<file path="src/rtl/cpu_pkg.sv">
// Shared CPU front-end definitions: default datapath widths and the fetch FSM states.
package cpu_pkg;

    localparam int ADDRESS_WIDTH_DEFAULT    = 6;
    localparam int INSTRUCTION_SIZE_DEFAULT = 32;

    typedef enum logic [1:0] {
        FETCH = 2'd0,
        HOLD  = 2'd1,
        FLUSH = 2'd2
    } fetchState_t;

endpackage

</file>
<file path="src/rtl/inst_fifo.sv">
// Prefetch buffer: circular FIFO of {instruction, pc} with a registered head entry.
// A flush empties it and wins over any push or pop in the same cycle.
module inst_fifo
    import cpu_pkg::*;
#(
    parameter int ADDRESS_WIDTH    = ADDRESS_WIDTH_DEFAULT,
    parameter int INSTRUCTION_SIZE = INSTRUCTION_SIZE_DEFAULT,
    parameter int DEPTH            = 4
) (
    input  logic                        clk,
    input  logic                        rst,
    input  logic                        i_push,
    input  logic [INSTRUCTION_SIZE-1:0] i_pushInstr,
    input  logic [ADDRESS_WIDTH-1:0]    i_pushPc,
    input  logic                        i_pop,
    input  logic                        i_flush,
    output logic                        o_valid,
    output logic [INSTRUCTION_SIZE-1:0] o_instr,
    output logic [ADDRESS_WIDTH-1:0]    o_pc,
    output logic [$clog2(DEPTH):0]      o_level
);

    localparam int PW = $clog2(DEPTH);

    logic [INSTRUCTION_SIZE-1:0] r_memInstr [DEPTH];
    logic [ADDRESS_WIDTH-1:0]    r_memPc    [DEPTH];
    logic [PW-1:0]               r_rdPtr;
    logic [PW-1:0]               r_wrPtr;
    logic [PW:0]                 r_count;
    logic                        r_valid;
    logic [INSTRUCTION_SIZE-1:0] r_headInstr;
    logic [ADDRESS_WIDTH-1:0]    r_headPc;

    logic                        w_doPop;
    logic [PW-1:0]               w_rdNext;
    logic [PW:0]                 w_countNext;

    assign w_doPop     = i_pop && r_valid;
    assign w_rdNext    = r_rdPtr + PW'(w_doPop);
    assign w_countNext = r_count + (PW+1)'(i_push) - (PW+1)'(w_doPop);

    always_ff @(posedge clk) begin
        if (i_push && !i_flush) begin
            r_memInstr[r_wrPtr] <= i_pushInstr;
            r_memPc[r_wrPtr]    <= i_pushPc;
        end
    end

    // The head register takes the pushed word directly when it becomes the only live entry.
    always_ff @(posedge clk or negedge rst) begin
        if (!rst) begin
            r_rdPtr     <= '0;
            r_wrPtr     <= '0;
            r_count     <= '0;
            r_valid     <= 1'b0;
            r_headInstr <= '0;
            r_headPc    <= '0;
        end else if (i_flush) begin
            r_rdPtr <= '0;
            r_wrPtr <= '0;
            r_count <= '0;
            r_valid <= 1'b0;
        end else begin
            if (i_push) begin
                r_wrPtr <= r_wrPtr + PW'(1);
            end
            r_rdPtr <= w_rdNext;
            r_count <= w_countNext;
            r_valid <= (w_countNext != '0);
            if (w_countNext != '0) begin
                if (i_push && (w_rdNext == r_wrPtr)) begin
                    r_headInstr <= i_pushInstr;
                    r_headPc    <= i_pushPc;
                end else begin
                    r_headInstr <= r_memInstr[w_rdNext];
                    r_headPc    <= r_memPc[w_rdNext];
                end
            end
        end
    end

    assign o_valid = r_valid;
    assign o_instr = r_headInstr;
    assign o_pc    = r_headPc;
    assign o_level = r_count;

endmodule

</file>
<file path="src/rtl/inst_prefetch.sv">
// Instruction prefetcher: credit-limited sequential fetch into inst_fifo, with redirect flush
// that cancels the in-flight memory response.
module inst_prefetch
    import cpu_pkg::*;
#(
    parameter int ADDRESS_WIDTH    = ADDRESS_WIDTH_DEFAULT,
    parameter int INSTRUCTION_SIZE = INSTRUCTION_SIZE_DEFAULT,
    parameter int DEPTH            = 4
) (
    input  logic                        clk,
    input  logic                        rst,
    output logic                        imem_req,
    output logic [ADDRESS_WIDTH-1:0]    imem_addr,
    input  logic [INSTRUCTION_SIZE-1:0] imem_rdata,
    input  logic                        redirect,
    input  logic [ADDRESS_WIDTH-1:0]    redirect_pc,
    output logic                        out_valid,
    input  logic                        out_ready,
    output logic [INSTRUCTION_SIZE-1:0] out_instr,
    output logic [ADDRESS_WIDTH-1:0]    out_pc,
    output logic [$clog2(DEPTH):0]      level
);

    localparam int CW = $clog2(DEPTH) + 2;

    fetchState_t              r_state;
    logic [ADDRESS_WIDTH-1:0] r_pc;
    logic                     r_active;
    logic                     r_inflight;
    logic [ADDRESS_WIDTH-1:0] r_inflightPc;

    logic [CW-1:0]            w_used;
    logic                     w_credit;
    logic                     w_issue;
    logic                     w_pop;

    // A request already in flight is counted as occupied so the buffer can never overflow.
    assign w_used   = CW'(level) + CW'(r_inflight);
    assign w_credit = w_used < CW'(DEPTH);
    assign w_issue  = r_active && (r_state != HOLD) && w_credit;
    assign w_pop    = out_valid && out_ready && !redirect;

    assign imem_req  = w_issue;
    assign imem_addr = r_pc;

    always_ff @(posedge clk or negedge rst) begin
        if (!rst) begin
            r_state      <= FETCH;
            r_pc         <= '0;
            r_active     <= 1'b0;
            r_inflight   <= 1'b0;
            r_inflightPc <= '0;
        end else begin
            r_active <= 1'b1;
            if (redirect) begin
                r_state    <= FLUSH;
                r_pc       <= redirect_pc;
                r_inflight <= 1'b0;
            end else begin
                r_inflight <= w_issue;
                if (w_issue) begin
                    r_pc         <= r_pc + ADDRESS_WIDTH'(1);
                    r_inflightPc <= r_pc;
                end
                case (r_state)
                    FETCH:   if (!w_credit) r_state <= HOLD;
                    HOLD:    if (w_pop) r_state <= FETCH;
                    FLUSH:   r_state <= FETCH;
                    default: r_state <= FETCH;
                endcase
            end
        end
    end

    inst_fifo #(
        .ADDRESS_WIDTH    (ADDRESS_WIDTH),
        .INSTRUCTION_SIZE (INSTRUCTION_SIZE),
        .DEPTH            (DEPTH)
    ) uFifo (
        .clk         (clk),
        .rst         (rst),
        .i_push      (r_inflight),
        .i_pushInstr (imem_rdata),
        .i_pushPc    (r_inflightPc),
        .i_pop       (w_pop),
        .i_flush     (redirect),
        .o_valid     (out_valid),
        .o_instr     (out_instr),
        .o_pc        (out_pc),
        .o_level     (level)
    );

endmodule

</file>
<file path="config.mk">
export PLATFORM = asap7
export DESIGN_NAME = inst_prefetch
export DESIGN_NICKNAME = d
export VERILOG_FILES = /design/src/rtl/cpu_pkg.sv /design/src/rtl/inst_fifo.sv /design/src/rtl/inst_prefetch.sv
export SDC_FILE = /design/constraint.sdc
export NUM_CORES = 1
export LEC_CHECK = 0
export ABC_AREA = 1
export BUFFER_PORTS_ARGS = -buffer_cell BUFx2_ASAP7_75t_R
export CAP_MARGIN = 20
export CORE_MARGIN = 2.5
export CORE_UTILIZATION = 24
export CORNER = BC
export DETAILED_ROUTE_END_ITERATION = 10
export HOLD_SLACK_MARGIN = 12.0
export SYNTH_ARGS = -nofsm -noshare
export SYNTH_HDL_FRONTEND = slang
export SYNTH_SLANG_ARGS = --single-unit
</file>
<file path="constraint.sdc">
# times in ps, capacitances in fF
create_clock -name clk -period 305 [get_ports clk]
set_clock_uncertainty 15 [all_clocks]
set_input_delay 61 -clock clk [delete_from_list [all_inputs] [get_ports clk]]
set_output_delay 61 -clock clk [all_outputs]
set_load 0.5 [all_outputs]
</file>
==> summary.md, run 1 <==
| Metric | Value |
|---|---|
| Input/output buffers | `90` |
| Total power | `5.11 mW` |
| Initial DRC count | `128` |
| Area share of the largest cell type after synthesis | `28.5%` |
| Synth top cells by count | `NOR2x1, NAND2x1, DFFHQNx1` |
| Worst hold path class | `in2reg` |
| Ys flop type | `DFFHQNx1` |
| Area growth syn-to-layout | `17.3%` |
| DP Area | `172 sq um` |
| Synth Warn # | `1` |
| DP HPWL | `2.50 mm` |
| Hold path cells | `4` |
| Max Cap Viol | `0` |
| Drt pass-1 iters | `4` |
| Startpoint types | `flop` |
| Io pins | `91` |
| Largest fanout on the critical path | `18` |
| Vias per cell | `6.27` |
| Total clock sinks | `214` |
| Die H | `30.5 um` |
| Synth area leaders | `DFFHQNx1, DFFASRHQNx1, NOR2x1` |
| Die width | `30.5 um` |
| Final net count | `1,410` |
| Routability cong. | `0.546` |
| Crit path arrival time | `346 ps` |
| CTS Root Cell | `BUFx8` |
| Post-route M2 wirelength | `1.49 mm` |
| Rel. slew slack | `50.9%` |
| Reg clk slew, reported paths | `18 ps` |
| Final count of hold timing violations | `0` |
| Largest net degree at the start of global routing | `45` |
| P_leak | `103 nW` |
| Asr flop ratio synth | `29.0%` |
| Crit path capture type | `flop` |
| Maximum vdd ir drop | `5700 uV` |
| FMAX | `3.18 GHz` |
| Most common cell in the synthesized netlist | `NOR2x1` |
| Avg Inst Size Synth | `0.134 sq um` |
| DR WL M4 | `265 um` |
| CTS tree | `done` |
| Sequential area share after synthesis | `43.6%` |
| Remaining DRCs | `0` |
| Worst R2R Start | `uFifo.o_valid` |
| FF-to-FF End | `uFifo.o_pc[3]` |
| Final slew viol count | `0` |
| Setup violators final | `31` |
| GR Overflow Total | `0` |
| M3 wire len | `1.64 mm` |
| Post-synth cell types | `30` |
| RSZ-0062 raised after global routing | `true` |
| Fill count | `2,863` |
| Power Internal | `3.28 mW` |
| Synthesized flop and latch total | `214` |
| Cells after Synth | `1,162` |
| CP max stage delay | `55 ps` |
| H-tree depth | `1` |
| Clock Tree Buf Depth | `3` |
| Fin area | `182 sq um` |
| Register Area | `67.8 sq um` |
| Reg2reg path depth | `13` |
| Layout cell share with drive strength beyond 1 | `26.3%` |
| Core area | `637 sq um` |
| Routed WL per cell | `2.18 um` |
| Top Layer Used | `M5` |
| DR vias | `10,100` |
| First-pass GRT wire length | `5.37 mm` |
| Power Density | `28,000 mW/mm^2` |
| Hold Path End | `uFifo.o_instr[24]` |
| Switching Fraction | `35.8%` |
| Sequential Power Share | `39.1%` |
| Critical path class | `reg2reg` |
| Cell accounting for the most synthesized area | `DFFHQNx1` |
| Hold Path Origin | `imem_rdata[24]` |
| Failing checks | `setup timing` |
| Status | `complete, but fails checks` |
| Crit path time final | `315 ps` |
| Die area | `928 sq um` |
| N_diodes | `0` |
| P_sw | `1.83 mW` |
| Area of the mapped netlist | `156 sq um` |
| Clock power frac | `17.4%` |
| Fin crit share | `103%` |
| Multi-input logic area | `78.4 sq um` |
| Worst slew pin tran | `157 ps` |
| Crit-path cells | `NOR2x2 -> NAND2x2 -> XOR2x1 -> AND2x2 -> FAx1 -> XOR2x2 -> XOR2x2 -> AOI21x1 -> AOI21x1 -> BUFx6f -> BUFx12f -> NAND2x1 -> OAI21x1` |
| CP required | `337 ps` |
| Worst skew pair latency | `63 ps` |
| Post-route antenna net violation count | `0` |
| Setup TNS | `-174 ps` |
| Worst R2R Setup Slack | `-10 ps` |
| Setup slack after layout | `-9.67 ps` |
| Total Routing Usage GR | `4.50%` |
| Starting Density | `24.4%` |
| CTS Buf Count | `14` |
| WL final | `3.51 mm` |
| Row cnt | `93` |
| Combinational share of power | `43.5%` |
| Vias in the first global route | `9,274` |
| Slowest cell on crit path | `DFFASRHQNx1` |
power by group through the flow:
stage | registers (mW) | logic, mW | clock network [mW]
2_1_floorplan | 2.00 | 1.76 | 0
3_3_place_gp | 2.03 | 2.16 | 0
3_5_place_dp | 2.03 | 2.17 | 0
4_1_cts | 2.00 | 2.21 | 0.906
5_1_grt | 2.02 | 2.36 | 0.936
6_report | 2.00 | 2.22 | 0.892
per-layer routing:
| metal | vias up | global-route usage [%] |
|---|---|---|
| M7 | - | 0 |
| M6 | 0 | 0 |
| M5 | 0 | 1.05 |
| M4 | 75 | 1.42 |
| M3 | 347 | 8.75 |
| M2 | 5606 | 10.6 |
| M1 | 4060 | - |
through the flow:
| step | instances | setup WS [ps] | hold slack (ps) | utilization (%) |
|---|---|---|---|---|
| floorplan | 1224 | -20.7 | 29.1 | - |
| global placement | 1530 | -18.7 | 31.2 | 26.9 |
| detailed placement | 1530 | -21.5 | 31.1 | 26.9 |
| CTS | 1605 | -3.90 | 12.6 | 28.5 |
| global route | 1608 | -16.3 | 12.2 | 28.6 |
| finish | 1608 | -9.67 | 12.2 | 28.6 |
worst max-delay path: cells and delay by family (launching register included):
family | cells | cell delay (ps)
xor+xnor | 3 | 71
simple gates | 4 | 61
flops | 1 | 55
buf+inv | 2 | 36
compound gates | 3 | 28
fa+ha+maj | 1 | 14
how the worst max path moves through the flow:
stage / from / endpoint / cells past startpoint
6_report: uFifo.o_valid / uFifo.o_pc[3] / 13
5_1_grt: uFifo.o_valid / uFifo.o_instr[27] / 14
4_1_cts: uFifo.o_valid / uFifo.o_instr[4] / 13
3_5_place_dp: redirect / uFifo.o_instr[9] / 15
3_3_place_gp: redirect / uFifo.o_instr[9] / 15
2_1_floorplan: redirect / uFifo.o_instr[5] / 14
cells in the final DEF (no fill, tap or decap), types with 4 or more instances in the layout:
master | netlist | routed
AO21x1 | 83 | 83
AO221x1 | 4 | 4
AND3x1 | 13 | 13
BUFx2 | 53 | 144
OAI21x1 | 122 | 122
NOR2x1 | 250 | 247
BUFx12f | 0 | 4
DFFASRHQNx1 | 62 | 62
TIEHIx1 | 1 | 63
BUFx6f | 12 | 21
NAND2x1 | 161 | 160
AND2x4 | 0 | 5
OA21x2 | 92 | 92
NOR2x2 | 4 | 7
BUFx16f | 0 | 12
DFFHQNx1 | 152 | 152
BUFx8 | 0 | 4
BUFx3 | 6 | 36
AOI21x1 | 35 | 35
INVx1 | 66 | 66
AND2x2 | 19 | 14
XOR2x2 | 6 | 6
layout make-up:
type	instances	share of cell area [%]
tap	233	3.72
inverter	69	1.72
clock inverter	2	0.264
multi-input combinational	802	43.0
tie	63	1.51
sequential	214	37.2
clock buffer	22	2.96
timing repair buffer	203	9.65
kinds of logic after synthesis:
logic type / count (synthesis) / share of synthesized area (%)
and+or+nand+nor: 456 / 26.2
other: 1 / 0.0281
AOI/OAI and AO/OA: 338 / 23.0
xor gates and xnor gates: 7 / 0.731
buffers and inverters: 145 / 6.31
DFF: 214 / 43.6
adders and majority gates: 1 / 0.131
timing repair:
| action | CTS | global route |
|---|---|---|
| setup buffers | 1 | 1 |
| pin swaps | 2 | 7 |
| hold endpoints to repair | 173 | 4 |
| hold buffers | 50 | 2 |
| gates resized for setup | 4 | 10 |
| setup endpoints to repair | 32 | 37 |
state kept, by name (all words and copies together), names as in the netlist:
name / cells
uFifo.r_memInstr: 128
r_inflightPc: 6
uFifo.o_instr: 32
r_active: 1
uFifo.r_wrPtr: 2
uFifo.r_rdPtr: 2
uFifo.r_memPc: 24
uFifo.o_valid: 1
r_state: 2
r_inflight: 1
uFifo.o_level: 3
uFifo.o_pc: 6
imem_addr: 6
Power figures use the tool's default switching activity.
==> run 2: changes to the inputs <==
- clock period: 305 -> 268 ps (I/O delays scaled with it)
==> run 2 against run 1 <==
The run still ends with setup timing unresolved. Via count rose by 2.9%. Power up 14%. Utilization increased by 0.58 points. Largest cell class unchanged. Critical endpoint is now uFifo.o_instr[12]. Global-route usage grew 0.076 points. Routed wire length grew 1.2%. Worst hold slack got worse by 2.5 ps. Sequential cell count did not move. Critical path depth stayed put.
==> summary.md, run 2 (same netlist as run 1, synthesis figures left out) <==
| Metric | Value |
|---|---|
| Fin area | `186 sq um` |
| Fin crit share | `116%` |
| Io pins | `91` |
| Vias in the first global route | `9,756` |
| Worst slew pin tran | `130 ps` |
| Power Internal | `3.75 mW` |
| Row cnt | `93` |
| DR vias | `10,400` |
| Input/output buffers | `90` |
| Remaining DRCs | `0` |
| Die width | `30.5 um` |
| Total power | `5.85 mW` |
| H-tree depth | `1` |
| Initial DRC count | `111` |
| Cell family with most CP delay | `XOR/XNOR gates` |
| Clock power frac | `17.1%` |
| Sequential Power Share | `38.9%` |
| Clock Tree Buf Depth | `3` |
| Die H | `30.5 um` |
| Starting Density | `24.4%` |
| DP HPWL | `2.57 mm` |
| CTS Root Cell | `BUFx8` |
| Top reg by flops | `uFifo.r_memInstr` |
| Drt pass-1 iters | `4` |
| P_sw | `2.09 mW` |
| Layout cell share with drive strength beyond 1 | `28.3%` |
| Most frequent cells in the layout | `NOR2x1, BUFx2, NAND2x1` |
| Reg clk slew, reported paths | `21 ps` |
| CTS Buf Count | `14` |
| Combinational share of power | `44.0%` |
| Max reg flops | `128` |
| WP buf/inv | `2` |
| Crit path capture type | `flop` |
| Crit path arrival time | `341 ps` |
| First-pass GRT wire length | `5.49 mm` |
| Maximum vdd ir drop | `7190 uV` |
| Post-route antenna net violation count | `0` |
| Area growth syn-to-layout | `19.7%` |
| Power Density | `31,400 mW/mm^2` |
| Final count of hold timing violations | `0` |
| Largest fanout on the critical path | `21` |
| RSZ-0062 raised after global routing | `true` |
| CTS tree | `done` |
| CP required | `299 ps` |
| DP Area | `173 sq um` |
| Routed WL per cell | `2.16 um` |
| Max Cap Viol | `0` |
| Worst skew pair latency | `65 ps` |
| Total Routing Usage GR | `4.57%` |
| Critical path class | `reg2reg` |
| Routability cong. | `0.527` |
| Die area | `928 sq um` |
| Startpoint types | `flop` |
| WL final | `3.55 mm` |
| Setup slack after layout | `-41.6 ps` |
| Worst R2R Setup Slack | `-42 ps` |
| CP max stage delay | `55 ps` |
| Core area | `637 sq um` |
| Rel. slew slack | `59.3%` |
| Crit path time final | `310 ps` |
| Setup violators final | `39` |
| Post-Layout Cell Count | `1,644` |
| FMAX | `3.23 GHz` |
| GR Overflow Total | `0` |
| Commonest non-fill, non-tap cell in the layout | `NOR2x1` |
| Final net count | `1,446` |
| Total clock sinks | `214` |
| Switching Fraction | `35.8%` |
| Vias per cell | `6.32` |
| Largest net degree at the start of global routing | `40` |
| P_leak | `107 nW` |
| N_diodes | `0` |
| Crit-path cells | `NOR2x2 -> NAND2x2 -> XOR2x1 -> AND2x2 -> FAx1 -> XOR2x2 -> XOR2x2 -> AOI21x1 -> AOI21x1 -> BUFx6f -> BUFx12f -> NAND2x1 -> OAI21x1` |
| Worst hold path class | `in2async` |
| Failing checks | `setup timing` |
| Final slew viol count | `0` |
| Setup TNS | `-1465 ps` |
| Slowest cell on crit path | `DFFASRHQNx1` |
| Status | `complete, but fails checks` |
| Placed Cells | `1,536` |
[run 2: worst paths after layout]
path	from	endpoint	cells past startpoint
min in group clk	redirect_pc[3]	imem_addr[3]	4
hold / removal	rst	imem_addr[0]	2
hold reg to reg	uFifo.r_memInstr[0][30]	uFifo.r_memInstr[0][30]	2
setup reg to reg	uFifo.o_valid	uFifo.o_instr[12]	13
setup / recovery	uFifo.o_valid	uFifo.o_instr[12]	13
max in group asynchronous	rst	r_inflightPc[5]	3
[run 2: layout make-up]
type | instances | area [sq um]
flip-flops and latches | 214 | 67.8
clock inverters | 2 | 0.481
tie cells | 63 | 2.76
multi-input cells | 802 | 78.6
inverters | 69 | 3.15
repair buffers | 239 | 21.3
fillers | 2875 | 451
well taps | 233 | 6.79
clock buffers | 22 | 5.31
[run 2: repair_timing]
| item | in CTS | in global routing |
|---|---|---|
| endpoints found under the hold margin | 195 | 1 |
| hold buffers | 76 | 1 |
| cloned | 0 | 1 |
| gates resized for setup | 15 | 5 |
| setup buffers | 3 | 3 |
| pin swaps | 6 | 6 |
| endpoints found under the setup margin | 40 | 40 |
[run 2: per-stage QoR]
step / hold WS, ps / setup WS [ps] / util [%]
2_1_floorplan: 21.7 / -50.3 / -
3_5_place_dp: 31.1 / -52.2 / 27.2
6_report: 9.68 / -41.6 / 29.2
4_1_cts: 12.2 / -38.2 / 29.1
5_1_grt: 13.4 / -49.4 / 29.2
3_3_place_gp: 31.2 / -48.7 / 27.2
[run 2: worst reg2reg max path, stage delays in order (launching register included)]
cell         delay [ps]
DFFASRHQNx1          55
NOR2x2               17
NAND2x2               9
XOR2x1               19
AND2x2               18
FAx1                 17
XOR2x2               29
XOR2x2               25
AOI21x1               8
AOI21x1              13
BUFx6f               18
BUFx12f              23
NAND2x1              20
OAI21x1               7
[run 2: power by group through the flow]
stage          combinational [mW]  clock, mW  sequential, mW
2_1_floorplan                2.01          0            2.28
3_3_place_gp                 2.45          0            2.31
3_5_place_dp                 2.48          0            2.31
4_1_cts                      2.59       1.01            2.28
5_1_grt                      2.73       1.05            2.30
6_report                     2.57      0.999            2.28
[run 2: per-layer routing]
metal	track usage (%)	wire length, um
M5	0.880	100
M2	10.9	1500
M7	0	0
M6	0	0
M3	8.97	1680
M4	1.45	273
==> run 3: changes to the inputs <==
- PLACE_DENSITY: unset -> 0.51
==> run 3 against run 2 <==
Worst setup slack lost 13 ps. Cell count grew 1.3%. Sequential cell count is the same. The run still ends with setup timing unresolved. Maximum frequency down 4.1%. Power grew 3.7%. Via count rose by 2.0%.
==> summary.md, run 3 (same netlist as run 1, synthesis figures left out) <==
| Metric | Value |
|---|---|
| Status | `complete, but fails checks` |
| Failing checks | `setup timing` |
| Crit path capture type | `flop` |
| Final count of hold timing violations | `0` |
| Reg clk slew, reported paths | `17 ps` |
| Core area | `637 sq um` |
| Post-route antenna net violation count | `0` |
| Fill count | `2,912` |
| Reg2reg path depth | `13` |
| Pre-CTS WS | `-53.2 ps` |
| Routed WL per cell | `2.22 um` |
| Drt pass-1 iters | `4` |
| Worst R2R Setup Slack | `-55 ps` |
| H-tree depth | `1` |
| Vias in the first global route | `9,675` |
| Startpoint types | `flop` |
| Fin area | `189 sq um` |
| M4 Track Usage GR | `1.52%` |
| Die width | `30.5 um` |
| N_diodes | `0` |
| P_leak | `110 nW` |
| DP Area | `173 sq um` |
| Clock Tree Buf Depth | `3` |
| CP required | `301 ps` |
| Maximum vdd ir drop | `8020 uV` |
| First-pass GRT wire length | `5.57 mm` |
| Final net count | `1,468` |
| Vias per cell | `6.36` |
| Most frequent cells in the layout | `NOR2x1, BUFx2, NAND2x1` |
| Max Cap Viol | `0` |
| Fin crit share | `120%` |
| Area growth syn-to-layout | `21.3%` |
| Worst skew pair latency | `64 ps` |
| Worst slew pin tran | `124 ps` |
| Setup TNS | `-1751 ps` |
| Critical path class | `reg2reg` |
| Die H | `30.5 um` |
| Crit path arrival time | `356 ps` |
| GR Util M2 | `11.4%` |
| Total clock sinks | `214` |
| Largest fanout on the critical path | `17` |
| Worst R2R Start | `uFifo.o_valid` |
| FMAX | `3.10 GHz` |
| Post-Layout Cell Count | `1,666` |
| Setup slack after layout | `-54.8 ps` |
| Layout cell share with drive strength beyond 1 | `29.8%` |
| Final slew viol count | `0` |
| Starting Density | `24.4%` |
| Rel. slew slack | `61.2%` |
| GR Layer Usage M3 | `8.94%` |
| Routability cong. | `0.520` |
| Worst hold path class | `in2async` |
| WL final | `3.69 mm` |
| Io pins | `91` |
| Top reg by flops | `uFifo.r_memInstr` |
| CTS Buf Count | `14` |
| Setup violators final | `39` |
| CTS Root Cell | `BUFx8` |
| GRT busiest layer | `M2` |
| CTS tree | `done` |
| Max reg flops | `128` |
| Crit path time final | `323 ps` |
| Remaining DRCs | `0` |
| Total Routing Usage GR | `4.66%` |
| Placed Cells | `1,541` |
| Row cnt | `93` |
| GR Overflow Total | `0` |
| RSZ-0062 raised after global routing | `true` |
| Largest net degree at the start of global routing | `63` |
| Initial DRC count | `199` |
| Input/output buffers | `90` |
| DR vias | `10,600` |
| DP HPWL | `2.54 mm` |
| Commonest non-fill, non-tap cell in the layout | `NOR2x1` |
| Power Density | `32,100 mW/mm^2` |
| FF-to-FF End | `uFifo.o_instr[9]` |
| Die area | `928 sq um` |
-- run 3: what timing repair did --
action / in CTS / in global routing
hold buffers: 83 / 0
gates resized for setup: 16 / 19
cloned: 2 / 3
pin swaps: 7 / 11
endpoints found under the hold margin: 229 / 0
setup buffers: 7 / 7
endpoints found under the setup margin: 40 / 40
-- run 3: routing by layer --
metal  part of all wire [%]  routed length, um  vias up
M7                        0                  0        -
M6                        0                  0        0
M5                      2.6                 95        0
M4                      7.3                269       72
M3                       46               1680      344
M2                       45               1650     5997
M1                        -                  -     4176
-- run 3: power breakdown --
group | switching (mW) | internal (mW)
Sequential | 0.333 | 1.94
Combinational | 1.35 | 1.36
Clock | 0.450 | 0.621
Total | 2.14 | 3.93
-- run 3: final cells by class --
cell class	instances	area, sq um	share of cell area [%]
clock buffer	22	5.89	3.12
clock inverter	2	0.175	0.0927
tie	63	2.76	1.46
inverter	69	3.11	1.65
multi-input combinational	802	78.7	41.7
timing repair buffer	261	23.5	12.4
tap	233	6.79	3.60
sequential	214	67.8	35.9
-- run 3: per-stage QoR --
stage	total power [mW]	hold slack [ps]	utilization, %
global route	6.30	15.0	29.6
finish	6.06	15.5	29.6
detailed placement	4.79	31.1	27.2
global placement	4.77	31.2	27.2
floorplan	4.29	21.7	-
CTS	6.02	15.9	29.3
-- run 3: how the worst max path moves through the flow --
stage                     slack, ps           from           endpoint
after floorplan                 -50       redirect   uFifo.o_instr[5]
after detailed placement        -53       redirect      uFifo.o_pc[4]
after CTS                       -46  uFifo.o_valid  uFifo.o_instr[20]
after global placement          -53       redirect      uFifo.o_pc[4]
final                           -55  uFifo.o_valid   uFifo.o_instr[9]
after global routing            -60  uFifo.o_valid  uFifo.o_instr[10]
-- run 3: worst max-delay path, stage by stage (launching register included) --
cell and delay [ps]:
DFFASRHQNx1 56, NOR2x2 15, NAND2x2 9, XOR2x1 19, AND2x2 18, FAx1 16, XOR2x2 29, XOR2x2 25
AOI21x1 8, AOI21x1 23, BUFx3 21, BUFx12f 15, NAND2x1 13, OAI21x1 7
